--- src/rtl/ebi_pkg.sv ---
// Shared types and constants for the external-bus cycle decoder.
package ebi_pkg;

    localparam int EBI_ADDR_W = 8;
    localparam int EBI_DATA_W = 8;
    localparam int EBI_CNT_W  = 16;

    typedef enum logic [2:0] {
        ST_IDLE      = 3'd0,
        ST_WR_ACT    = 3'd1,
        ST_WR_COMMIT = 3'd2,
        ST_RD_ISSUE  = 3'd3,
        ST_RD_WAIT   = 3'd4,
        ST_RD_HOLD   = 3'd5
    } ebi_state_e;

endpackage

--- src/rtl/ebi_sync_filter.sv ---
// Single-strobe synchroniser with optional deglitch filter.
// Optional feature macro: EBI_DEGLITCH_EN (filtered level follows the
// synchronised level only after FILT_LEN consecutive stable cycles).
module ebi_sync_filter #(
    parameter int SYNC_STAGES = 2,
    parameter int FILT_LEN    = 3
) (
    input  logic clk_i,
    input  logic rst_i,
    input  logic async_i,
    output logic sync_o
);

`ifdef EBI_DEGLITCH_EN
    localparam bit DEGLITCH = 1'b1;
`else
    localparam bit DEGLITCH = 1'b0;
`endif

    logic [SYNC_STAGES-1:0] sync_q;

    // Metastability chain; resets to the inactive (high) strobe level.
    always_ff @(posedge clk_i or posedge rst_i) begin
        if (rst_i) begin
            sync_q <= '1;
        end else begin
            sync_q <= {sync_q[SYNC_STAGES-2:0], async_i};
        end
    end

    generate
        if (DEGLITCH && (FILT_LEN > 0)) begin : g_filt
            localparam int CW = (FILT_LEN > 1) ? $clog2(FILT_LEN) : 1;
            logic [CW-1:0] cnt_q;
            logic          filt_q;

            // Adopt a new level only after it has persisted FILT_LEN cycles.
            always_ff @(posedge clk_i or posedge rst_i) begin
                if (rst_i) begin
                    cnt_q  <= '0;
                    filt_q <= 1'b1;
                end else if (sync_q[SYNC_STAGES-1] == filt_q) begin
                    cnt_q <= '0;
                end else if (cnt_q == CW'(FILT_LEN - 1)) begin
                    cnt_q  <= '0;
                    filt_q <= sync_q[SYNC_STAGES-1];
                end else begin
                    cnt_q <= cnt_q + CW'(1);
                end
            end

            assign sync_o = filt_q;
        end else begin : g_nofilt
            assign sync_o = sync_q[SYNC_STAGES-1];
        end
    endgenerate

endmodule

--- src/rtl/ebi_cycle_decoder.sv ---
// External-bus cycle decoder: synchronises CS/WR/RD, turns complete bus
// cycles into single-cycle RAM requests, drives the IOBUF tristate for reads,
// and keeps cycle counters plus a sticky protocol-error flag.
// Optional feature macro: EBI_DEGLITCH_EN (strobe deglitch, see ebi_sync_filter).
module ebi_cycle_decoder
    import ebi_pkg::*;
#(
    parameter int ADDR_W      = EBI_ADDR_W,
    parameter int DATA_W      = EBI_DATA_W,
    parameter int SYNC_STAGES = 2,
    parameter int RD_LAT      = 1,
    parameter int FILT_LEN    = 3
) (
    input  logic              CLK_50Mhz,
    input  logic              RST,
    input  logic              CS,
    input  logic              WR,
    input  logic              RD,
    input  logic [ADDR_W-1:0] address,
    input  logic [DATA_W-1:0] data_in,
    output logic [DATA_W-1:0] data_out,
    output logic              data_T,
    output logic              mem_en,
    output logic              mem_we,
    output logic [ADDR_W-1:0] mem_addr,
    output logic [DATA_W-1:0] mem_wdata,
    input  logic [DATA_W-1:0] mem_rdata,
    input  logic              clr_err,
    output logic              proto_err,
    output logic [15:0]       wr_cnt,
    output logic [15:0]       rd_cnt
);

    localparam int LW = (RD_LAT > 1) ? $clog2(RD_LAT) : 1;

    logic cs_s, wr_s, rd_s;

    ebi_sync_filter #(.SYNC_STAGES(SYNC_STAGES), .FILT_LEN(FILT_LEN)) u_sync_cs (
        .clk_i(CLK_50Mhz), .rst_i(RST), .async_i(CS), .sync_o(cs_s)
    );
    ebi_sync_filter #(.SYNC_STAGES(SYNC_STAGES), .FILT_LEN(FILT_LEN)) u_sync_wr (
        .clk_i(CLK_50Mhz), .rst_i(RST), .async_i(WR), .sync_o(wr_s)
    );
    ebi_sync_filter #(.SYNC_STAGES(SYNC_STAGES), .FILT_LEN(FILT_LEN)) u_sync_rd (
        .clk_i(CLK_50Mhz), .rst_i(RST), .async_i(RD), .sync_o(rd_s)
    );

    ebi_state_e           state_q;
    logic                 mem_en_q, mem_we_q, data_T_q, err_q;
    logic [ADDR_W-1:0]    addr_q;
    logic [DATA_W-1:0]    wdata_q, rdata_q;
    logic [EBI_CNT_W-1:0] wr_cnt_q, rd_cnt_q;
    logic [LW-1:0]        lat_q;

    // Bus-cycle FSM with all outputs registered; a later error assignment
    // overrides the clr_err clear so an error in the clearing cycle sticks.
    always_ff @(posedge CLK_50Mhz or posedge RST) begin
        if (RST) begin
            state_q  <= ST_IDLE;
            mem_en_q <= 1'b0;
            mem_we_q <= 1'b0;
            data_T_q <= 1'b1;
            err_q    <= 1'b0;
            addr_q   <= '0;
            wdata_q  <= '0;
            rdata_q  <= '0;
            wr_cnt_q <= '0;
            rd_cnt_q <= '0;
            lat_q    <= '0;
        end else begin
            mem_en_q <= 1'b0;
            mem_we_q <= 1'b0;
            if (clr_err) begin
                err_q <= 1'b0;
            end
            case (state_q)
                ST_IDLE: begin
                    data_T_q <= 1'b1;
                    if (!cs_s) begin
                        if (!wr_s && !rd_s) begin
                            err_q <= 1'b1;
                        end else if (!wr_s) begin
                            state_q <= ST_WR_ACT;
                            addr_q  <= address;
                            wdata_q <= data_in;
                        end else if (!rd_s) begin
                            state_q  <= ST_RD_ISSUE;
                            addr_q   <= address;
                            mem_en_q <= 1'b1;
                        end
                    end
                end
                ST_WR_ACT: begin
                    if (wr_s) begin
                        state_q  <= ST_WR_COMMIT;
                        mem_en_q <= 1'b1;
                        mem_we_q <= 1'b1;
                    end else if (cs_s || !rd_s) begin
                        state_q <= ST_IDLE;
                        err_q   <= 1'b1;
                    end else begin
                        addr_q  <= address;
                        wdata_q <= data_in;
                    end
                end
                ST_WR_COMMIT: begin
                    wr_cnt_q <= wr_cnt_q + EBI_CNT_W'(1);
                    state_q  <= ST_IDLE;
                end
                ST_RD_ISSUE: begin
                    if (!wr_s) begin
                        state_q  <= ST_IDLE;
                        err_q    <= 1'b1;
                        data_T_q <= 1'b1;
                    end else begin
                        state_q <= ST_RD_WAIT;
                        lat_q   <= '0;
                    end
                end
                ST_RD_WAIT: begin
                    if (!wr_s) begin
                        state_q  <= ST_IDLE;
                        err_q    <= 1'b1;
                        data_T_q <= 1'b1;
                    end else if (lat_q == LW'(RD_LAT - 1)) begin
                        state_q  <= ST_RD_HOLD;
                        rdata_q  <= mem_rdata;
                        data_T_q <= cs_s | rd_s;
                    end else begin
                        lat_q <= lat_q + LW'(1);
                    end
                end
                ST_RD_HOLD: begin
                    if (!wr_s) begin
                        state_q  <= ST_IDLE;
                        err_q    <= 1'b1;
                        data_T_q <= 1'b1;
                    end else if (cs_s || rd_s) begin
                        state_q  <= ST_IDLE;
                        data_T_q <= 1'b1;
                        rd_cnt_q <= rd_cnt_q + EBI_CNT_W'(1);
                    end else begin
                        data_T_q <= 1'b0;
                    end
                end
                default: begin
                    state_q  <= ST_IDLE;
                    data_T_q <= 1'b1;
                end
            endcase
        end
    end

    assign data_out  = rdata_q;
    assign data_T    = data_T_q;
    assign mem_en    = mem_en_q;
    assign mem_we    = mem_we_q;
    assign mem_addr  = addr_q;
    assign mem_wdata = wdata_q;
    assign proto_err = err_q;
    assign wr_cnt    = wr_cnt_q;
    assign rd_cnt    = rd_cnt_q;

endmodule

--- config.mk ---
export PLATFORM = asap7
export DESIGN_NAME = ebi_cycle_decoder
export DESIGN_NICKNAME = d
export VERILOG_FILES = /design/src/rtl/ebi_pkg.sv /design/src/rtl/ebi_sync_filter.sv /design/src/rtl/ebi_cycle_decoder.sv
export SDC_FILE = /design/constraint.sdc
export NUM_CORES = 1
export LEC_CHECK = 0
export ABC_AREA = 1
export BUFFER_PORTS_ARGS = -buffer_cell BUFx4_ASAP7_75t_R
export CORE_MARGIN = 1.2
export CORE_UTILIZATION = 37
export CORNER = TC
export CTS_BUF_LIST = BUFx4_ASAP7_75t_R BUFx8_ASAP7_75t_R
export DETAILED_ROUTE_END_ITERATION = 16
export PLACE_DENSITY = 0.55
export SETUP_SLACK_MARGIN = 30.0
export SYNTH_ARGS = -nofsm -noshare
export SYNTH_HDL_FRONTEND = slang
export SYNTH_SLANG_ARGS = --single-unit
--- constraint.sdc ---
# times in ps, capacitances in fF
create_clock -name CLK_50Mhz -period 550 [get_ports CLK_50Mhz]
set_clock_uncertainty 20 [all_clocks]
set_input_delay 110 -clock CLK_50Mhz [delete_from_list [all_inputs] [get_ports CLK_50Mhz]]
set_output_delay 110 -clock CLK_50Mhz [all_outputs]
set_load 1 [all_outputs]
==> impl_metrics.csv, run 1 <==
group,metric,value,unit
placement,dpl_cell_area,67.0,sq um
logic_synthesis,synthFlopType,"DFFASRHQNx1",
setup_path,timing.rr.end,"rd_cnt[12]",
timing,tightest_slew,229,ps
routing,wl,926,um
timing,whs,26.0,ps
logic_synthesis,avgSynthCellArea,0.149,sq um
setup_path,cp-start-kind,"flop",
floorplan,die-width,14.4,um
setup_path,r2r_slack,226,ps
clock_network,cts_resized,0,
layout,nFillCells,762,
logic_synthesis,netlist_instances,355,
setup_path,worstSetupEndpointType,"flop",
min_path,hold_path_depth,1,
routing,dr_total_vias,3352,
setup_path,crit_path_cell_trace,"INVx5, NAND3x2, NOR2x2, NAND2x1, NOR2x2, AND2x2, NOR2x1",
power_and_ir_drop,ir_worst_vdd,0.00311,V
routing,drt_iter0_drc,65,
timing,period_minus_slack,324,ps
run,drv_cap,0,
logic_synthesis,yosysSeqAreaShare,49.4,%
routing,route.detailed.drc,0,
setup_path,worst_path_max_delay_cell,"DFFASRHQNx1",
placement,place_ws,227,ps
global_routing,grt_usage,5.76,%
routing,viasPerCell,5.50,
timing,fin_ws,226,ps
global_routing,grt_max_degree,51,
layout,drive_above_1_share,33.6,%
logic_synthesis,ys_types,30,
setup_path,r2r-start,"state_q[0]",
timing,rsz0062_at_grt,"no",
timing,hold_violations,0,
logic_synthesis,ys_ff_latch,69,
timing,drv_slew,0,
timing,slew_headroom,28.4,%
setup_path,path_buf_inv,1,
clock_network,htree_levels,3,
power_and_ir_drop,p_per_area,7620,nW/um^2
setup_path,slowest_delay,104,ps
min_path,holdPathEnd,"u_sync_cs.sync_q[1]",
clock_network,cts_setup_buffers,0,
setup_path,crit_family,"simple AND/OR/NAND/NOR gates",
layout,stdcell_area,68.8,sq um
setup_path,crit_cells,7,
clock_network,clk_path_buf_depth,2,
layout,diodes,0,
setup_path,crit_arrival,348,ps
logic_synthesis,ys_warn_count,1,
routing,ant_nets,0,
global_routing,grt_pass1_wl,1530,um
layout,fin_util,49.9,%
placement,hpwl,728,um
timing,final-setup-viol-count,0,
floorplan,boundaryPins,90,
logic_synthesis,synth_area,53.0,sq um
placement,portBuffers,89,
global_routing,overflow,0,
layout,instances_no_fill,610,
placement,gp_congestion,0.549,
clock_network,insertion_delay,61,ps
floorplan,die_y,14.4,um
logic_synthesis,async_reset_ff_share,100,%
timing,fin_setup_tns,0,ps
setup_path,cpMostUsedCell,"NOR2x2",
status,status,"finished, final reports clean",
layout,nets,549,
clock_network,hold_buffers,0,
power_and_ir_drop,p_leak,50.4,nW
setup_path,cp_max_fo,10,
layout,multi_input_area,22.5,sq um
routing,wire_per_inst,1.52,um
clock_network,tritoncts,"built",
floorplan,fp.coreArea,138,sq um
logic_synthesis,synth_area_leaders,"DFFASRHQNx1 (49%), INVx1 (6.4%), NOR2x1 (6.3%), XOR2x2 (5.8%), NAND2x2 (5.0%)",
min_path,hp-class,"reg2reg",
setup_path,rr_worst_depth,7,
placement,dpl.cell_count,594,
layout,ff_latch_area,26.2,sq um
clock_network,clock-sinks,69,
timing,post-route-period-util,58.9,%
clock_network,cts_buffers,9,
setup_path,cp.required,574,ps
logic_synthesis,synth_top_area_cell,"DFFASRHQNx1",
floorplan,core.rowCount,43,
floorplan,dieArea,206,sq um
clock_network,root_buffer,"BUFx4",
global_routing,grt_pass1_vias,3334,
layout,syn2layout_area_growth,29.8,%
floorplan,initial_utilization,38.4,%
setup_path,path_class,"reg2reg",
min_path,min_from,"u_sync_cs.sync_q[0]",
timing,fmax,3.09,GHz
logic_synthesis,yosys.area.top_type_share,49.4,%
power_and_ir_drop,total_power,524,uW
routing,first_pass_iters,3,
clock_network,path_clk_slew,20,ps
## cell usage after synthesis, types with 2 or more instances
master and n:
NOR2x2 6, NAND3x1 10, NAND2x2 18, NOR2x1 38
DFFASRHQNx1 69, OA21x2 7, INVx1 77, BUFx3 3
OAI22x1 2, OR3x1 2, XOR2x2 19, AOI21x1 9
AND3x1 7, BUFx6f 3, AND2x2 9, OAI21x1 11
NOR3x1 3, NAND2x1 28, AO21x1 21, INVx2 2
OA211x2 2
## layout by cell type (no fill, tap or decap), types with 2 or more instances in the layout
master | netlist | routed
INVx2 | 2 | 4
OA21x2 | 7 | 7
OAI22x1 | 2 | 2
NOR3x1 | 3 | 3
AO21x1 | 21 | 21
XOR2x2 | 19 | 19
AND3x1 | 7 | 7
NAND3x1 | 10 | 10
NOR2x2 | 6 | 6
NAND2x1 | 28 | 28
AND2x2 | 9 | 9
BUFx3 | 3 | 2
TIEHIx1 | 1 | 69
NOR2x1 | 38 | 38
AOI21x1 | 9 | 9
OA211x2 | 2 | 2
OR3x1 | 2 | 2
BUFx4 | 0 | 102
INVx1 | 77 | 76
NAND2x2 | 18 | 18
DFFASRHQNx1 | 69 | 69
OAI21x1 | 11 | 11
BUFx8 | 0 | 2
## where the power goes
| part | internal (mW) | switching (mW) | leakage (nW) |
|---|---|---|---|
| Clock | 0.0545 | 0.0485 | 2.08 |
| Combinational | 0.117 | 0.106 | 37.4 |
| Sequential | 0.165 | 0.0321 | 10.9 |
| Total | 0.337 | 0.186 | 50.4 |
## flip-flops by register name (all words and copies together) (netlist names)
signal	cells
data_T	1
data_out	8
mem_addr	8
mem_en	1
mem_wdata	8
mem_we	1
proto_err	1
rd_cnt	16
state_q	3
u_sync_cs.sync_q	2
u_sync_rd.sync_q	2
u_sync_wr.sync_q	2
wr_cnt	16
## metal layers
| metal | track usage (%) | wire [um] | vias to the layer above |
|---|---|---|---|
| M7 | 0 | 0 | - |
| M6 | 0 | 0 | 0 |
| M5 | 3.54 | 64 | 0 |
| M4 | 2.31 | 61 | 74 |
| M3 | 11.0 | 446 | 151 |
| M2 | 11.6 | 353 | 1802 |
| M1 | - | - | 1325 |
## cell families after synthesis
| kind of cell | after synthesis | share of synthesized area, % |
|---|---|---|
| AOI/OAI and AO/OA | 54 | 10.7 |
| xor gates and xnor gates | 19 | 5.75 |
| buffers and inverters | 86 | 8.09 |
| DFF | 69 | 49.4 |
| other | 1 | 0.0826 |
| and+or+nand+nor | 126 | 26.0 |
## final cells by class
class | count | area share [%]
multi-input combinational | 199 | 32.7
timing repair buffer | 91 | 13.5
tap | 86 | 3.65
clock inverter | 1 | 0.0848
sequential | 69 | 38.0
tie | 69 | 4.39
clock buffer | 15 | 2.44
inverter | 80 | 5.24
## worst max path at each step
| stage | to | startpoint |
|---|---|---|
| 2_1_floorplan | data_T | RST |
| 3_3_place_gp | rd_cnt[12] | state_q[0] |
| 6_report | rd_cnt[12] | state_q[0] |
| 3_5_place_dp | rd_cnt[12] | state_q[0] |
| 4_1_cts | wr_cnt[0] | wr_cnt[0] |
| 5_1_grt | rd_cnt[12] | state_q[0] |
No activity file was read; power rests on OpenSTA's default activity.
==> run 2, diff against run 1 <==
- clock period: 550 -> 330 ps (I/O delays scaled with it)
==> impl_metrics.csv, run 2 (synthesis results as in run 1) <==
group,metric,value,unit
setup_path,slowest_delay,72,ps
min_path,min_from,"RD",
routing,highest_layer,"M5",
setup_path,cp_max_fo,6,
layout,multi_input_area,22.5,sq um
layout,final_cell_mix,"BUFx4 (102), INVx1 (76), DFFASRHQNx1 (69), TIEHIx1 (69), NOR2x1 (38)",
routing,dr_total_vias,3403,
status,status,"finished, final reports clean",
clock_network,insertion_delay,62,ps
setup_path,crit_arrival,313,ps
clock_network,cts_buffers,9,
setup_path,cp-start-kind,"flop",
layout,layout_commonest_cell,"BUFx4",
floorplan,core.rowCount,43,
layout,drive_above_1_share,35.4,%
global_routing,grt_pass1_vias,3315,
timing,fin_setup_tns,0,ps
placement,gp_congestion,0.541,
power_and_ir_drop,p_per_area,12400,nW/um^2
clock_network,htree_levels,3,
setup_path,r2r_slack,42,ps
setup_path,worst_path_max_delay_cell,"DFFASRHQNx1",
layout,ff_latch_area,26.2,sq um
timing,slew_headroom,65.4,%
timing,period_minus_slack,288,ps
placement,hpwl,741,um
clock_network,clock-sinks,69,
routing,wl_m4,57,um
clock_network,tritoncts,"built",
floorplan,fp.coreArea,138,sq um
layout,nets,563,
floorplan,die-width,14.4,um
floorplan,dieArea,206,sq um
timing,tightest_slew,111,ps
setup_path,path_class,"reg2reg",
global_routing,grt_usage,6.00,%
timing,fmax,3.48,GHz
placement,portBuffers,89,
global_routing,grt_pass1_wl,1600,um
timing,rsz0062_at_grt,"no",
floorplan,initial_utilization,38.4,%
power_and_ir_drop,switching_power,315,uW
run,drv_cap,0,
setup_path,rr_worst_depth,7,
min_path,hold_path_depth,2,
routing,wl_m3,427,um
power_and_ir_drop,total_power,867,uW
routing,wl_m2,385,um
power_and_ir_drop,clkPwrFrac,17.9,%
global_routing,overflow,0,
power_and_ir_drop,pwr-share-comb,45.1,%
min_path,holdPathEnd,"u_sync_rd.sync_q[0]",
timing,post-route-period-util,87.2,%
power_and_ir_drop,p_int,552,uW
layout,syn2layout_area_growth,31.7,%
power_and_ir_drop,ir_worst_vdd,0.00509,V
routing,drt_iter0_drc,76,
routing,route.detailed.drc,0,
timing,drv_slew,0,
setup_path,crit_path_cell_trace,"BUFx3, NAND2x1, NOR2x1, NAND2x1, NOR3x1, AND2x2, NOR2x1",
timing,hold_violations,0,
routing,wl,946,um
routing,ant_nets,0,
setup_path,cp.required,355,ps
layout,diodes,0,
placement,dpl.cell_count,599,
layout,instances_no_fill,623,
setup_path,worstSetupEndpointType,"flop",
global_routing,grt_max_degree,34,
floorplan,die_y,14.4,um
power_and_ir_drop,switching_share,36.3,%
power_and_ir_drop,sequentialPowerShare,37.0,%
layout,nFillCells,741,
clock_network,clk_path_buf_depth,2,
setup_path,r2r-start,"state_q[1]",
routing,first_pass_iters,3,
clock_network,root_buffer,"BUFx4",
clock_network,path_clk_slew,21,ps
floorplan,boundaryPins,90,
routing,wire_per_inst,1.52,um
timing,final-setup-viol-count,0,
layout,fin_util,50.6,%
setup_path,timing.rr.end,"rd_cnt[11]",
routing,viasPerCell,5.46,
min_path,hp-class,"in2reg",
power_and_ir_drop,p_leak,51.7,nW
[run 2: cell types whose count changed in the layout (fill, tap and decap cells not counted)]
cell     before  now
BUFx6f        0    1
BUFx3         2   11
INVx3         0    1
BUFx8         2    0
BUFx2         0    4
NAND2x2      18   19
NAND2x1      28   27
[run 2: stage by stage]
stage / worst slack, ps / cell area (sq um) / hold slack, ps
after detailed placement: 28.8 / 67.5 / 27.4
after global routing: 31.6 / 69.8 / 2.47
after floorplan: 45.2 / 56.0 / 26.6
after global placement: 35.1 / 67.5 / 26.9
final: 42.4 / 69.8 / 7.81
after CTS: 33.6 / 69.4 / 4.91
[run 2: worst max path at each step]
stage	start	to	slack, ps	depth (start not counted)
after global routing	state_q[2]	wr_cnt[10]	32	6
after floorplan	state_q[2]	mem_wdata[4]	45	6
after global placement	state_q[2]	rd_cnt[12]	35	7
final	state_q[1]	rd_cnt[11]	42	7
after CTS	u_sync_wr.sync_q[1]	rd_cnt[12]	34	7
after detailed placement	state_q[2]	rd_cnt[12]	29	7
[run 2: power by group through the flow]
stage | combinational (mW) | sequential [mW] | clock (mW)
global route | 0.415 | 0.324 | 0.168
detailed placement | 0.391 | 0.329 | 0
floorplan | 0.267 | 0.320 | 0
CTS | 0.396 | 0.322 | 0.160
global placement | 0.391 | 0.327 | 0
finish | 0.391 | 0.321 | 0.155
[run 2: cell type report]
cell class / count / share of cell area, %
Clock buffer: 13 / 1.90
Clock inverter: 2 / 0.188
Inverter: 80 / 5.16
Multi-Input combinational cell: 199 / 32.3
Sequential cell: 69 / 37.5
Tap cell: 86 / 3.59
Tie cell: 69 / 4.33
Timing Repair Buffer: 105 / 15.0
[run 2: metal layers]
layer	up-vias	GRT usage [%]
M7	-	0
M6	0	0
M5	0	3.84
M4	74	2.08
M3	147	10.5
M2	1830	13.3
M1	1352	-
[run 2: worst max-delay path: cells and delay by family, from the launching register on]
kind | cells | cell delay [ps]
DFF | 1 | 72
buffers and inverters | 1 | 35
and+or+nand+nor | 6 | 142
[run 2: timing repair]
| item | in CTS | in global routing |
|---|---|---|
| endpoints found under the setup margin | 3 | 5 |
| setup buffers | 2 | 3 |
| hold endpoints to repair | 4 | 0 |
| hold buffers | 4 | 0 |
| gates resized for setup | 0 | 1 |
==> run 3, diff against run 2 <==
- MAX_ROUTING_LAYER: not set -> M5
==> impl_metrics.csv, run 3 (synthesis results as in run 1) <==
group,metric,value,unit
layout,stdcell_area,70.1,sq um
global_routing,grt_pass1_vias,3299,
clock_network,clk_path_buf_depth,2,
global_routing,grt_pass1_wl,1570,um
timing,fmax,3.48,GHz
layout,drive_above_1_share,35.6,%
floorplan,fp.coreArea,138,sq um
timing,slew_headroom,65.3,%
timing,rsz0062_at_grt,"no",
power_and_ir_drop,pwr-share-comb,44.3,%
layout,layout_commonest_cell,"BUFx4",
layout,nets,564,
setup_path,worstSetupEndpointType,"flop",
min_path,min_from,"WR",
timing,fin_ws,42.5,ps
floorplan,initial_utilization,38.4,%
power_and_ir_drop,ir_worst_vdd,0.00529,V
clock_network,clock-sinks,69,
clock_network,insertion_delay,62,ps
status,status,"finished, final reports clean",
clock_network,tritoncts,"built",
layout,diodes,0,
global_routing,overflow,0,
layout,final_cell_mix,"BUFx4 (102), INVx1 (76), DFFASRHQNx1 (69), TIEHIx1 (69), NOR2x1 (38)",
routing,drt_iter0_drc,70,
floorplan,dieArea,206,sq um
timing,drv_slew,0,
power_and_ir_drop,sequentialPowerShare,36.1,%
routing,wl,952,um
floorplan,boundaryPins,90,
placement,hpwl,741,um
timing,final-setup-viol-count,0,
routing,route.detailed.drc,0,
power_and_ir_drop,p_int,571,uW
setup_path,rr_worst_depth,8,
placement,portBuffers,89,
power_and_ir_drop,p_leak,52.3,nW
placement,dpl.cell_count,599,
setup_path,cp.required,354,ps
clock_network,root_buffer,"BUFx4",
power_and_ir_drop,p_per_area,12700,nW/um^2
layout,syn2layout_area_growth,32.4,%
setup_path,crit_arrival,311,ps
min_path,hold_path_depth,2,
global_routing,grt_usage,7.71,%
routing,wire_per_inst,1.52,um
placement,gp_congestion,0.572,
power_and_ir_drop,switching_share,35.6,%
floorplan,die-width,14.4,um
placement,place_ws,28.4,ps
routing,dr_total_vias,3371,
run,drv_cap,0,
timing,tightest_slew,111,ps
setup_path,crit_path_start,"state_q[2]",
placement,dpl_cell_area,67.5,sq um
clock_network,path_clk_slew,21,ps
min_path,hp-class,"in2reg",
setup_path,cp-start-kind,"flop",
setup_path,r2r-start,"state_q[2]",
power_and_ir_drop,switching_power,316,uW
timing,period_minus_slack,288,ps
routing,first_pass_iters,2,
clock_network,htree_levels,3,
power_and_ir_drop,clkPwrFrac,19.5,%
layout,instances_no_fill,625,
routing,ant_nets,0,
timing,whs,7.27,ps
setup_path,cp_max_fo,16,
floorplan,core.rowCount,43,
timing,hold_violations,0,
global_routing,grt_max_degree,34,
timing,fin_setup_tns,0,ps
floorplan,die_y,14.4,um
setup_path,path_class,"reg2reg",
clock_network,cts_buffers,9,
timing,post-route-period-util,87.1,%
routing,viasPerCell,5.39,
## run 3: timing repair
action	CTS	global route
pin swaps	0	0
setup buffers	2	4
endpoints found under the hold margin	4	0
endpoints found under the setup margin	3	3
hold buffers	4	0
resized for setup	0	1
## run 3: power by group through the flow
stage	combinational [mW]	clock (mW)	sequential [mW]
after floorplan	0.267	0	0.320
after global placement	0.391	0	0.327
after detailed placement	0.392	0	0.328
after CTS	0.397	0.178	0.322
after global routing	0.416	0.186	0.325
final	0.394	0.173	0.321
## run 3: critical path, cell delays in order (launching register included)
cell         delay, ps
DFFASRHQNx1         76
BUFx3               28
BUFx3               19
NAND2x2             12
NOR2x2              14
AOI211x1            19
BUFx3               45
NAND2x1             19
OAI21x1             11
## run 3: final cells by class
class                      count  area (sq um)
fill                         750          67.8
sequential                    69          26.2
multi-input combinational    199          22.5
timing repair buffer         106          10.6
inverter                      80          3.60
tie                           69          3.02
tap                           86          2.51
clock buffer                  15          1.68
clock inverter                 1        0.0583
## run 3: path summary, 6_finish.rpt
check,to,slack [ps]
worst min register to register,u_sync_cs.sync_q[1],25
max in group asynchronous,wr_cnt[3],196
min in group asynchronous,wr_cnt[12],11
worst max-delay path,mem_wdata[6],42
worst min-delay path,u_sync_wr.sync_q[0],7
worst max register to register,mem_wdata[6],42
## run 3: metrics by stage
step,util [%],power (mW)
global route,50.8,0.927
detailed placement,49.0,0.720
finish,50.8,0.888
CTS,50.5,0.897
floorplan,-,0.587
global placement,49.0,0.718
## run 3: metal layers
| layer | GRT usage (%) | wire length, um | share of wire (%) | vias up |
|---|---|---|---|---|
| M7 | - | 0 | 0 | - |
| M6 | - | 0 | 0 | 0 |
| M5 | 4.05 | 80 | 8.4 | 0 |
| M4 | 1.82 | 50 | 5.3 | 75 |
| M3 | 10.4 | 422 | 44 | 148 |
| M2 | 13.2 | 399 | 42 | 1793 |
| M1 | - | - | - | 1355 |
